--- src/rtl/down_counter_ctrl.sv ---
// down_counter_ctrl: restartable countdown controller with prescaler,
// pause/abort control, terminal-count strobe and optional auto-reload.
// Optional feature macro: DCC_DIR_EN adds a `dir` input; when it is latched
// high with the configuration, the counter counts up toward all-ones.
module down_counter_ctrl #(
  parameter int unsigned WIDTH    = 4,
  parameter int unsigned PRESCALE = 1
) (
  input  logic             clk,
  input  logic             rst_n,
  input  logic             cfg_valid,
  output logic             cfg_ready,
  input  logic [WIDTH-1:0] cfg_load,
  input  logic             cfg_reload,
  input  logic             start,
  input  logic             pause,
  input  logic             abort,
  input  logic             done_ack,
`ifdef DCC_DIR_EN
  input  logic             dir,
`endif
  output logic [WIDTH-1:0] count,
  output logic             busy,
  output logic             tc_pulse,
  output logic             done
);

  localparam int unsigned     PW       = (PRESCALE > 1) ? $clog2(PRESCALE) : 1;
  localparam logic [PW-1:0]    PRE_MAX  = PW'(PRESCALE - 1);
  localparam logic [WIDTH-1:0] ALL_ONES = '1;

  typedef enum logic [2:0] {
    S_IDLE  = 3'd0,
    S_ARMED = 3'd1,
    S_RUN   = 3'd2,
    S_HOLD  = 3'd3,
    S_DONE  = 3'd4
  } state_e;

  state_e           state_q, state_d;
  logic [WIDTH-1:0] count_q, count_d;
  logic [WIDTH-1:0] load_q, load_d;
  logic             reload_q, reload_d;
  logic [PW-1:0]    pre_q, pre_d;
  logic             tc_q, tc_d;
  logic             up_c;
  logic             cfg_hs_c;
  logic             tc_hit_c;
  logic             tick_c;

`ifdef DCC_DIR_EN
  logic dir_q, dir_d;

  // Direction latched with each accepted configuration
  always_ff @(posedge clk or negedge rst_n) begin
    if (!rst_n) dir_q <= 1'b0;
    else        dir_q <= dir_d;
  end

  // Capture direction on the config handshake
  always_comb begin
    dir_d = dir_q;
    if (cfg_hs_c && !(abort && state_q == S_ARMED)) dir_d = dir;
  end

  assign up_c = dir_q;
`else
  assign up_c = 1'b0;
`endif

  assign cfg_hs_c = cfg_valid && cfg_ready;
  assign tc_hit_c = up_c ? (count_q == ALL_ONES) : (count_q == '0);
  assign tick_c   = (pre_q == PRE_MAX);

  // State and datapath registers
  always_ff @(posedge clk or negedge rst_n) begin
    if (!rst_n) begin
      state_q  <= S_IDLE;
      count_q  <= '0;
      load_q   <= '0;
      reload_q <= 1'b0;
      pre_q    <= '0;
      tc_q     <= 1'b0;
    end else begin
      state_q  <= state_d;
      count_q  <= count_d;
      load_q   <= load_d;
      reload_q <= reload_d;
      pre_q    <= pre_d;
      tc_q     <= tc_d;
    end
  end

  // Next-state and datapath update; abort beats pause beats tick
  always_comb begin
    state_d  = state_q;
    count_d  = count_q;
    load_d   = load_q;
    reload_d = reload_q;
    pre_d    = pre_q;
    tc_d     = 1'b0;

    // An abort in ARMED discards a simultaneous config offer
    if (cfg_hs_c && !(abort && state_q == S_ARMED)) begin
      load_d   = cfg_load;
      reload_d = cfg_reload;
      count_d  = cfg_load;
    end

    case (state_q)
      S_IDLE: begin
        if (cfg_hs_c) state_d = S_ARMED;
      end
      S_ARMED: begin
        if (abort) begin
          state_d = S_IDLE;
          count_d = '0;
          pre_d   = '0;
        end else if (!cfg_hs_c && start) begin
          state_d = S_RUN;
          pre_d   = '0;
        end
      end
      S_RUN: begin
        if (abort) begin
          state_d = S_IDLE;
          count_d = '0;
          pre_d   = '0;
        end else if (pause) begin
          state_d = S_HOLD;
        end else if (tick_c) begin
          pre_d = '0;
          if (tc_hit_c) begin
            tc_d = 1'b1;
            if (reload_q) count_d = load_q;
            else          state_d = S_DONE;
          end else if (up_c) begin
            count_d = count_q + WIDTH'(1);
          end else begin
            count_d = count_q - WIDTH'(1);
          end
        end else begin
          pre_d = pre_q + PW'(1);
        end
      end
      S_HOLD: begin
        if (abort) begin
          state_d = S_IDLE;
          count_d = '0;
          pre_d   = '0;
        end else if (!pause) begin
          state_d = S_RUN;
        end
      end
      S_DONE: begin
        if (abort) begin
          state_d = S_IDLE;
          count_d = '0;
          pre_d   = '0;
        end else if (done_ack) begin
          state_d = S_IDLE;
        end
      end
      default: state_d = S_IDLE;
    endcase
  end

  assign count     = count_q;
  assign tc_pulse  = tc_q;
  assign cfg_ready = (state_q == S_IDLE) || (state_q == S_ARMED);
  assign busy      = (state_q == S_RUN) || (state_q == S_HOLD);
  assign done      = (state_q == S_DONE);

endmodule

--- config.mk ---
export PLATFORM = asap7
export DESIGN_NAME = down_counter_ctrl
export DESIGN_NICKNAME = d
export VERILOG_FILES = /design/src/rtl/down_counter_ctrl.sv
export SDC_FILE = /design/constraint.sdc
export NUM_CORES = 1
export LEC_CHECK = 0
export CORE_ASPECT_RATIO = 1.25
export CORE_UTILIZATION = 45
export CORNER = BC
export CTS_CLUSTER_DIAMETER = 8
export CTS_CLUSTER_SIZE = 10
export DETAILED_ROUTE_END_ITERATION = 7
export DONT_BUFFER_PORTS = 1
export PLACE_DENSITY = 0.61
export SKIP_LAST_GASP = 1
export SYNTH_ARGS = -nofsm -noshare
export SYNTH_HDL_FRONTEND = slang
export SYNTH_SLANG_ARGS = --single-unit
--- constraint.sdc ---
# times in ps, capacitances in fF
create_clock -name clk -period 250 [get_ports clk]
set_input_delay 75 -clock clk [delete_from_list [all_inputs] [get_ports clk]]
set_output_delay 75 -clock clk [all_outputs]
set_load 5 [all_outputs]
; Word level (Yosys, flattened, before mapping)
; Cells that the tools add are included.
; Widths: inputs -> output; s select.
[totals]
reg_bits = 14
input_bits = 12
out_inout_bits = 8
word_cells = 69
[classes]
add_sub_neg = 2
eq_ne = 13
mux = 33
n_reduce_logical = 15
[op_table]
columns = cell, count
row1 = $mux 3, 12
row2 = $mux 4, 7
row3 = $pmux 3 s5, 1
row4 = $ne 4x4->1 const B, 3
row5 = $mux 1, 11
row6 = $ne 3x3->1 const B, 3
row7 = $pmux 4 s2, 1
row8 = $reduce_and 7->1, 1
row9 = $eq 3x2->1 const B, 2
row10 = $logic_and 1x1->1, 4
row11 = $logic_not 4->1, 1
row12 = $reduce_and 4->1, 1
row13 = $sub 4x1->4 const B, 1
row14 = $eq 3x1->1 const B, 1
row15 = $eq 3x3->1 const B, 1
row16 = $logic_not 3->1, 1
row17 = $ne 3x2->1 const B, 1
row18 = $pmux 1 s3, 1
row19 = $reduce_bool 3->1, 1
row20 = $reduce_or 3->1, 1
row21 = $logic_not 1->1, 2
row22 = $logic_or 1x1->1, 2
row23 = $ne 2x1->1 const B, 1
row24 = $ne 2x2->1 const B, 1
row25 = other kinds (2), 2

; Logic depth before layout (Yosys ltp)
; Gate-level depths: netlist (run 1).
[depth]
depth_word = 11
ltp_mapped = 6
depth_no_buf = 5

; Worst setup path after synthesis (run 1)
; Ideal clock, no wire load.
[synth_timing]
kind = input-to-reg
start = input pause
end = register state_q[1]
setup_ps = 14.6
arrival_ps = 181.9
required_ps = 235.4
setup_slack_ps = 53.5
path_stages = 5
path_buffers = 0
cell_sequence = INVx1 AND5x1 AO32x1 AO21x2 AO21x2
[synth_between]
elab_chain_cells = 3
word_cells_on_any_way = 8
cone_classes = eq/ne (4) / mux (3) / reduce/logical (1)
[synth_lines]
columns = element, line_no
row1 = from (decl), 16  ; input logic pause,
row2 = $mux 3, 129  ; end else if (pause) begin
row3 = $mux 3, 125  ; if (abort) begin
row4 = $pmux 3 s5, 110  ; case (state_q)
row5 = to (signal assigned), 85  ; state_q <= state_d;
row6 = to (decl), 40  ; state_e state_q, state_d;
; Several ways; a longest one is shown, not always the timed one.
; A chain may end at the register's enable or synchronous reset.

; Worst setup path after layout (run 1)
[layout_timing]
start = register state_q[1]
end = output done
[layout_between]
elab_chain_cells = 1
[layout_lines]
columns = element, line_no
row1 = $eq 3x3->1, 172  ; assign done = (state_q == S_DONE);
row2 = to (decl), 25  ; output logic done
; No other way between the ends.

==> results of run 1 <==
[worst max-delay path, cell delays in order, from the launching register on]
cell,delay (ps)
DFFASRHQNx1,65
NAND2x1,31
NOR2x1,26
[layout make-up]
cell class	instances	area [um2]	area share, %
Clock buffer	4	0.2916	2.045
Inverter	15	0.7144	5.010
Tap cell	42	1.225	8.589
Timing Repair Buffer	1	0.08748	0.6135
Sequential cell	13	4.928	34.56
Tie cell	13	0.5686	3.988
Multi-Input combinational cell	61	6.444	45.19
[registers in the layout (all words and copies together), names as in the netlist]
register	count
reload_q	1
tc_pulse	1
count	4
load_q	4
state_q	3
[stage by stage]
step                      power, uW  std cells  util, %  setup slack [ps]  area [um2]
after detailed placement      448.4        145    52.44             47.55       13.97
after CTS                     494.7        149    53.53             21.45       14.26
after floorplan               449.1        107        -             53.51       13.30
after global placement        448.3        145    52.44             49.04       13.97
after global routing          512.0        149    53.53             16.46       14.26
final                         492.4        149    53.53             22.19       14.26
[worst paths after layout]
kind | from | to | slack [ps]
hold reg to reg | load_q[2]$_DFFE_PN0P_ | load_q[2]$_DFFE_PN0P_ | 41
hold / removal | rst_n | load_q[3]$_DFFE_PN0P_ | 24
setup reg to reg | state_q[1]$_DFFE_PN0P_ | count[3]$_DFF_PN0_ | 45
setup / recovery | state_q[1]$_DFFE_PN0P_ | done | 22
min in group clk | load_q[2]$_DFFE_PN0P_ | load_q[2]$_DFFE_PN0P_ | 41
max in group asynchronous | rst_n | state_q[1]$_DFFE_PN0P_ | 214
[layer usage]
| layer | routed length [um] | vias up |
|---|---|---|
| M5 | 13 | 0 |
| M4 | 22 | 13 |
| M2 | 84 | 470 |
| M7 | 0 | - |
| M1 | - | 343 |
| M6 | 0 | 0 |
| M3 | 100 | 40 |
[cell families (layout without fill, tap and decap cells)]
group / Yosys count / in the layout / synth area share [%]
AOI/OAI and AO/OA: 32 / 32 / 28.42
xor gates and xnor gates: 1 / 1 / 1.256
buffers and inverters: 20 / 20 / 10.62
DFF: 13 / 13 / 38.58
other: 1 / 13 / 0.3425
and+or+nand+nor: 28 / 28 / 20.78
[cells in the final DEF (no fill, tap or decap)]
cell type,count
AND2x2,3
AND2x4,1
AND3x1,2
AND4x1,1
AND4x2,1
AND5x1,1
AO21x1,8
AO21x2,2
AO221x2,1
AO32x1,6
AO32x2,1
AOI211x1,2
AOI21x1,2
BUFx2,4
BUFx3,1
DFFASRHQNx1,13
INVx1,13
INVx2,1
INVx4,1
NAND2x1,3
NAND2x2,1
NOR2x1,8
OA211x2,2
OA21x2,1
OAI21x1,7
OR3x1,6
OR4x1,1
TIEHIx1,13
XOR2x2,1
[power by group through the flow]
stage | Sequential, uW | Combinational [uW] | Clock [uW]
global placement | 174 | 275 | 0
floorplan | 156 | 293 | 0
finish | 171 | 274 | 47.3
global route | 175 | 288 | 49.7
CTS | 171 | 276 | 47.6
detailed placement | 174 | 275 | 0
==> flow_summary.json, run 1 <==
{
  "status": "finished, final reports clean",
  "nFillCells": 153,
  "tritoncts": "done",
  "cap_viol_max_count": 0,
  "syn_inst": 95,
  "worstPathMaxFanout": 7,
  "drive_gt1_share_pct": 19.63,
  "grt_pass1_wl_um": 373,
  "power_density_nw_per_um2": 34530,
  "clock.fmax_mhz": 4390,
  "total_leakage_power_uw": 0.006075,
  "cts_setup_buffers": 0,
  "fin_skew_ps": 1.835,
  "finalCriticalPeriod_ps": 227.8,
  "setup_viol": 0,
  "holdBufCountCts": 0,
  "std_cell_rows": 21,
  "grt_max_degree": 18,
  "drt-total-wl_um": 220,
  "nNetsFinal": 120,
  "yosys-top-cells-area": "DFFASRHQNx1, OAI21x1, AO21x1",
  "ys_seq_area_share_pct": 38.58,
  "synth_common_cells": "DFFASRHQNx1, INVx1, AO21x1, NOR2x1, OAI21x1",
  "finalSetupTns_ps": 0,
  "ys_warn_count": 1,
  "p_seq_share_pct": 34.7,
  "drc": 0,
  "overflow": 0,
  "end_kind": "primary output",
  "r2r_cells": 5,
  "use_m3_pct": 10.20,
  "maxSlewViolCount": 0,
  "worst-slew-pin-transition_ps": 66.07,
  "wl_per_cell_um": 1.477,
  "port_buffers": 0,
  "ioPinCount": 20,
  "pwr-share-comb_pct": 55.7,
  "irDropWorstVdd_mv": 11.11,
  "async_reset_ff_share_pct": 100.0,
  "netSwitchingPower_uw": 231.0,
  "use_m4_pct": 2.445,
  "synth-seq-cells": 13,
  "clk_pin_slew_ps": 18,
  "track_usage_pct": 5.507,
  "cts_buffer_depth": 2,
  "die-area_um2": 53.82,
  "top_usage_layer": "M2",
  "path_class": "reg2out",
  "whs_ps": 23.53,
  "clkSinkCount": 13,
  "h-tree-depth": 1,
  "rsz0062_at_grt": "no",
  "worstPathArrival_ps": 153,
  "num_antenna_cells": 0,
  "area_delta_synth_final_pct": 11.64,
  "ys.flop_type": "DFFASRHQNx1",
  "drt_first_pass_iters": 2,
  "intPower_uw": 261.4,
  "fp.dieW_um": 6.765,
  "ys_types": 30,
  "cp-start-kind": "register",
  "grt_util_m2_pct": 12.15,
  "die_y_um": 7.956,
  "clockRootBuffer": "BUFx2",
  "relSlewSlack_pct": 79.35,
  "p_sw_share_pct": 46.91,
  "dp_hpwl_um": 175.8,
  "vias": 866,
  "synthesis.area_um2": 12.77,
  "postSynthAreaPerCell_um2": 0.1344,
  "synth_top_cell_by_area": "DFFASRHQNx1",
  "drt_first_iter_violations": 11,
  "cp.required_ps": 175,
  "synth_top_area_share_pct": 38.58,
  "place.gp.congestion": 0.5032,
  "initial_core_util_pct": 47.95,
  "coreArea_um2": 26.64,
  "cts_resized": 0,
  "finalHoldViolations": 0,
  "period_share_pct": 91.12,
  "cts_buffers": 3,
  "via_per_inst": 5.812,
  "insertion_delay_ps": 31,
  "final_antenna_net_count": 0,
  "hold_path_class": "in2async",
  "grt_pass1_vias": 866,
  "clkPwrFrac_pct": 9.6
}
No activity file was read; power rests on OpenSTA's default activity.
==> run 2, diff against run 1 <==
--- a/config.mk
+++ b/config.mk
@@ -6,13 +6,15 @@
 export NUM_CORES = 1
 export LEC_CHECK = 0
 export CORE_ASPECT_RATIO = 1.25
-export CORE_UTILIZATION = 45
+export CORE_UTILIZATION = 50
 export CORNER = BC
 export CTS_CLUSTER_DIAMETER = 8
 export CTS_CLUSTER_SIZE = 10
 export DETAILED_ROUTE_END_ITERATION = 7
 export DONT_BUFFER_PORTS = 1
-export PLACE_DENSITY = 0.61
+export MAX_ROUTING_LAYER = M5
+export PLACE_DENSITY = 0.67
+export RECOVER_POWER = 25
 export SKIP_LAST_GASP = 1
 export SYNTH_ARGS = -nofsm -noshare
 export SYNTH_HDL_FRONTEND = slang
==> run 2 against run 1 <==
  * Critical path depth did not move
  * Via count rose by 2.2%
  * Sequential power barely moved
  * Clock skew rose by 0.36 ps
  * Core utilization rose by 5.1 points
  * Largest cell class unchanged
  * Highest routed layer unchanged
==> flow_summary.json, run 2 (synthesized netlist as in run 1, its figures left out) <==
{
  "finalCriticalPeriod_ps": 230.2,
  "clkSinkCount": 13,
  "insertion_delay_ps": 31,
  "final_antenna_net_count": 0,
  "drt-total-wl_um": 219,
  "clk_pin_slew_ps": 18,
  "drc": 0,
  "routed-wl-m4_um": 19,
  "grt_pass1_wl_um": 365,
  "worstPathMaxFanout": 7,
  "relSlewSlack_pct": 79.50,
  "nFillCells": 145,
  "path_class": "reg2out",
  "end_kind": "primary output",
  "cap_viol_max_count": 0,
  "cts_setup_buffers": 0,
  "irDropWorstVdd_mv": 10.11,
  "ioPinCount": 20,
  "track_usage_pct": 7.464,
  "maxSlewViolCount": 0,
  "period_share_pct": 92.08,
  "hold_path_class": "in2async",
  "fin_skew_ps": 2.198,
  "nNetsFinal": 120,
  "wl_m3_um": 103,
  "via_per_inst": 6.020,
  "worst-slew-pin-transition_ps": 65.61,
  "die_y_um": 7.650,
  "layout_common_cells": "INVx1, DFFASRHQNx1, TIEHIx1",
  "total_leakage_power_uw": 0.006075,
  "clock.fmax_mhz": 4344,
  "holdBufCountCts": 0,
  "grt_max_degree": 18,
  "worstPathArrival_ps": 155,
  "tritoncts": "done",
  "die-area_um2": 49.88,
  "area_delta_synth_final_pct": 11.19,
  "place.gp.congestion": 0.5313,
  "cts_buffer_depth": 2,
  "dp_hpwl_um": 177.6,
  "num_antenna_cells": 0,
  "cp.required_ps": 175,
  "initial_core_util_pct": 52.77,
  "rsz0062_at_grt": "no",
  "cp-start-kind": "register",
  "overflow": 0,
  "coreArea_um2": 24.20,
  "drt_first_pass_iters": 2,
  "finalHoldViolations": 0,
  "cts_resized": 0,
  "fp.dieW_um": 6.520,
  "wl_per_cell_um": 1.490,
  "power_density_nw_per_um2": 34740,
  "setup_viol": 0,
  "h-tree-depth": 1,
  "drive_gt1_share_pct": 19.63,
  "wirelength_m2_um": 80,
  "clockRootBuffer": "BUFx2",
  "drt_first_iter_violations": 48,
  "grt_pass1_vias": 829,
  "finalSetupTns_ps": 0,
  "std_cell_rows": 20,
  "vias": 885,
  "port_buffers": 0,
  "status": "finished, final reports clean",
  "whs_ps": 23.43,
  "cts_buffers": 3
}
==> run 2: cell counts in the layout (fill, tap and decap cells not counted) <==
Identical to the previous run, type by type.
==> run 2: area by class of cell <==
class | instances | area, um2 | share of cell area (%)
tie | 13 | 0.5686 | 4.004
inverter | 15 | 0.7144 | 5.031
timing repair buffer | 1 | 0.08748 | 0.6160
clock buffer | 4 | 0.2916 | 2.053
multi-input combinational | 61 | 6.444 | 45.38
sequential | 13 | 4.928 | 34.70
tap | 40 | 1.166 | 8.214
==> run 2: power breakdown <==
part	switching (uW)	leakage, uW	internal, uW
registers	52.0	0.00144	119
logic	155	0.00446	121
clock network	25.2	0.000174	21.3
total	232	0.00608	262
==> run 2: final timing paths <==
check	startpoint	endpoint	slack, ps	cells past startpoint
hold reg to reg	load_q[2]$_DFFE_PN0P_	load_q[2]$_DFFE_PN0P_	41	1
setup reg to reg	state_q[1]$_DFFE_PN0P_	count[2]$_DFF_PN0_	44	5
min in group clk	load_q[2]$_DFFE_PN0P_	load_q[2]$_DFFE_PN0P_	41	1
setup / recovery	state_q[1]$_DFFE_PN0P_	done	20	2
hold / removal	rst_n	load_q[3]$_DFFE_PN0P_	23	0
max in group asynchronous	rst_n	tc_pulse$_DFF_PN0_	214	0
==> run 2: metal layers <==
layer	part of all wire (%)	GRT usage, %
M7	0	-
M6	0	-
M5	6.8	2.906
M4	8.7	1.869
M3	47	10.27
M2	37	13.29
==> run 2: through the flow <==
| stage | cell area [um2] | total power (uW) | setup WS [ps] | util, % | cells |
|---|---|---|---|---|---|
| 2_1_floorplan | 13.30 | 449.1 | 53.51 | - | 107 |
| 3_3_place_gp | 13.91 | 447.9 | 49.59 | 57.47 | 143 |
| 3_5_place_dp | 13.91 | 449.8 | 48.33 | 57.47 | 143 |
| 4_1_cts | 14.20 | 495.5 | 19.73 | 58.67 | 147 |
| 5_1_grt | 14.20 | 511.2 | 13.08 | 58.67 | 147 |
| 6_report | 14.20 | 493.4 | 19.81 | 58.67 | 147 |
==> run 2: critical path: stages, from the launching register on <==
cell and delay (ps):
DFFASRHQNx1 65, NAND2x1 31, NOR2x1 26
==> run 3, diff against run 2 <==
--- a/config.mk
+++ b/config.mk
@@ -6,14 +6,14 @@
 export NUM_CORES = 1
 export LEC_CHECK = 0
 export CORE_ASPECT_RATIO = 1.25
-export CORE_UTILIZATION = 50
+export CORE_UTILIZATION = 49
 export CORNER = BC
 export CTS_CLUSTER_DIAMETER = 8
 export CTS_CLUSTER_SIZE = 10
 export DETAILED_ROUTE_END_ITERATION = 7
 export DONT_BUFFER_PORTS = 1
 export MAX_ROUTING_LAYER = M5
-export PLACE_DENSITY = 0.67
+export PLACE_DENSITY = 0.65
 export RECOVER_POWER = 25
 export SKIP_LAST_GASP = 1
 export SYNTH_ARGS = -nofsm -noshare
==> run 3 against run 2 <==
  * Hold slack worse by 0.26 ps
  * Register-to-register slack better by 2 ps
  * Clock skew grew 0.065 ps
  * Core utilization is 0.70 points lower
  * Critical path depth is the same
  * Die area rose by 1.5%
  * Sequential power about the same
  * Sequential share of layout area did not move
  * Final cell count unchanged
==> flow_summary.json, run 3 (synthesized netlist as in run 1, its figures left out) <==
{
  "status": "finished, final reports clean",
  "cp.required_ps": 175,
  "die-area_um2": 50.61,
  "crit_slowest_cell": "DFFASRHQNx1",
  "fin_skew_ps": 2.264,
  "overflow": 0,
  "nFillCells": 134,
  "worst-slew-pin-transition_ps": 63.97,
  "via_per_inst": 6.014,
  "irDropWorstVdd_mv": 9.682,
  "tritoncts": "done",
  "fp.dieW_um": 6.566,
  "initial_core_util_pct": 52.14,
  "wl_per_cell_um": 1.490,
  "cts_resized": 0,
  "stdcell_area_um2": 14.20,
  "coreArea_um2": 24.49,
  "cts_buffers": 3,
  "nNetsFinal": 120,
  "final_antenna_net_count": 0,
  "r2r_cells": 5,
  "drive_gt1_share_pct": 19.63,
  "layout_common_cells": "INVx1, DFFASRHQNx1, TIEHIx1",
  "area_delta_synth_final_pct": 11.19,
  "worst_slack_ps": 20.60,
  "grt_pass1_wl_um": 374,
  "hold_path_class": "in2async",
  "wl_m3_um": 101,
  "drt-total-wl_um": 219,
  "cts_buffer_depth": 2,
  "port_buffers": 0,
  "instances_no_fill": 147,
  "reg2reg_to": "count[2]$_DFF_PN0_",
  "clkSinkCount": 13,
  "relSlewSlack_pct": 80.01,
  "clk_pin_slew_ps": 18,
  "place.gp.congestion": 0.5507,
  "holdBufCountCts": 0,
  "drc": 0,
  "worstPathMaxFanout": 7,
  "std_cell_rows": 20,
  "r2r-start": "state_q[1]$_DFFE_PN0P_",
  "h-tree-depth": 1,
  "cap_viol_max_count": 0,
  "dp_hpwl_um": 178.3,
  "setup_viol": 0,
  "grt_pass1_vias": 846,
  "cp-start-kind": "register",
  "total_leakage_power_uw": 0.006075,
  "rsz0062_at_grt": "no",
  "maxSlewViolCount": 0,
  "ioPinCount": 20,
  "period_share_pct": 91.76,
  "clockRootBuffer": "BUFx2",
  "insertion_delay_ps": 31,
  "finalPower_uw": 494.7,
  "startpoint": "state_q[1]$_DFFE_PN0P_",
  "crit_path_max_incr_delay_ps": 65,
  "grt_max_degree": 18,
  "power_density_nw_per_um2": 34830,
  "rrSetupSlack_ps": 46,
  "end_kind": "primary output",
  "crit_chain": "NAND2x1, NOR2x1",
  "routed-wl-m4_um": 17,
  "track_usage_pct": 7.726,
  "finalSetupTns_ps": 0,
  "dp.cells": 143,
  "critPathTopFamily": "flip-flops",
  "dp_slack_ps": 47.85,
  "highest_layer": "M5",
  "clock.fmax_mhz": 4359,
  "worstPathArrival_ps": 154,
  "drt_first_pass_iters": 4,
  "die_y_um": 7.708,
  "finalCriticalPeriod_ps": 229.4,
  "cts_setup_buffers": 0,
  "drt_first_iter_violations": 24,
  "path_class": "reg2out",
  "placedInstanceArea_um2": 13.91,
  "finalHoldViolations": 0,
  "num_antenna_cells": 0,
  "critical_path_buf_inv_count": 0,
  "vias": 884,
  "wirelength_m2_um": 83
}
-- run 3: cell counts in the layout (fill, tap and decap cells not counted) --
No cell type changed its count.
-- run 3: where the power goes --
group	total, uW	switching, uW	leakage (uW)	internal (uW)
Sequential	172	52.7	0.00144	119
Clock	46.9	25.6	0.000174	21.3
Combinational	276	155	0.00446	121
Total	495	233	0.00608	262
-- run 3: per-layer routing --
layer  vias up  global-route usage (%)
M1         343                       -
M3          47                   10.63
M2         479                   13.35
M4          15                   1.516
M5           0                   3.892
M6           0                       -
M7           -                       -
-- run 3: how the worst max path moves through the flow --
stage / to / cells past startpoint / slack, ps
finish: done / 2 / 21
global route: done / 2 / 13
detailed placement: state_q[1]$_DFFE_PN0P_ / 5 / 48
floorplan: state_q[1]$_DFFE_PN0P_ / 5 / 54
global placement: count[2]$_DFF_PN0_ / 5 / 49
CTS: done / 2 / 20
-- run 3: area by class of cell --
type	instances	area [um2]	share of cell area (%)
clock buffer	4	0.2916	2.053
inverter	15	0.7144	5.031
multi-input combinational	61	6.444	45.38
sequential	13	4.928	34.70
tap	40	1.166	8.214
tie	13	0.5686	4.004
timing repair buffer	1	0.08748	0.6160
-- run 3: metrics by stage --
stage / hold WS (ps) / utilization [%]
after detailed placement: 41.11 / 56.79
after CTS: 23.19 / 57.98
after global placement: 40.76 / 56.79
final: 23.17 / 57.98
after floorplan: 39.10 / -
after global routing: 20.92 / 57.98
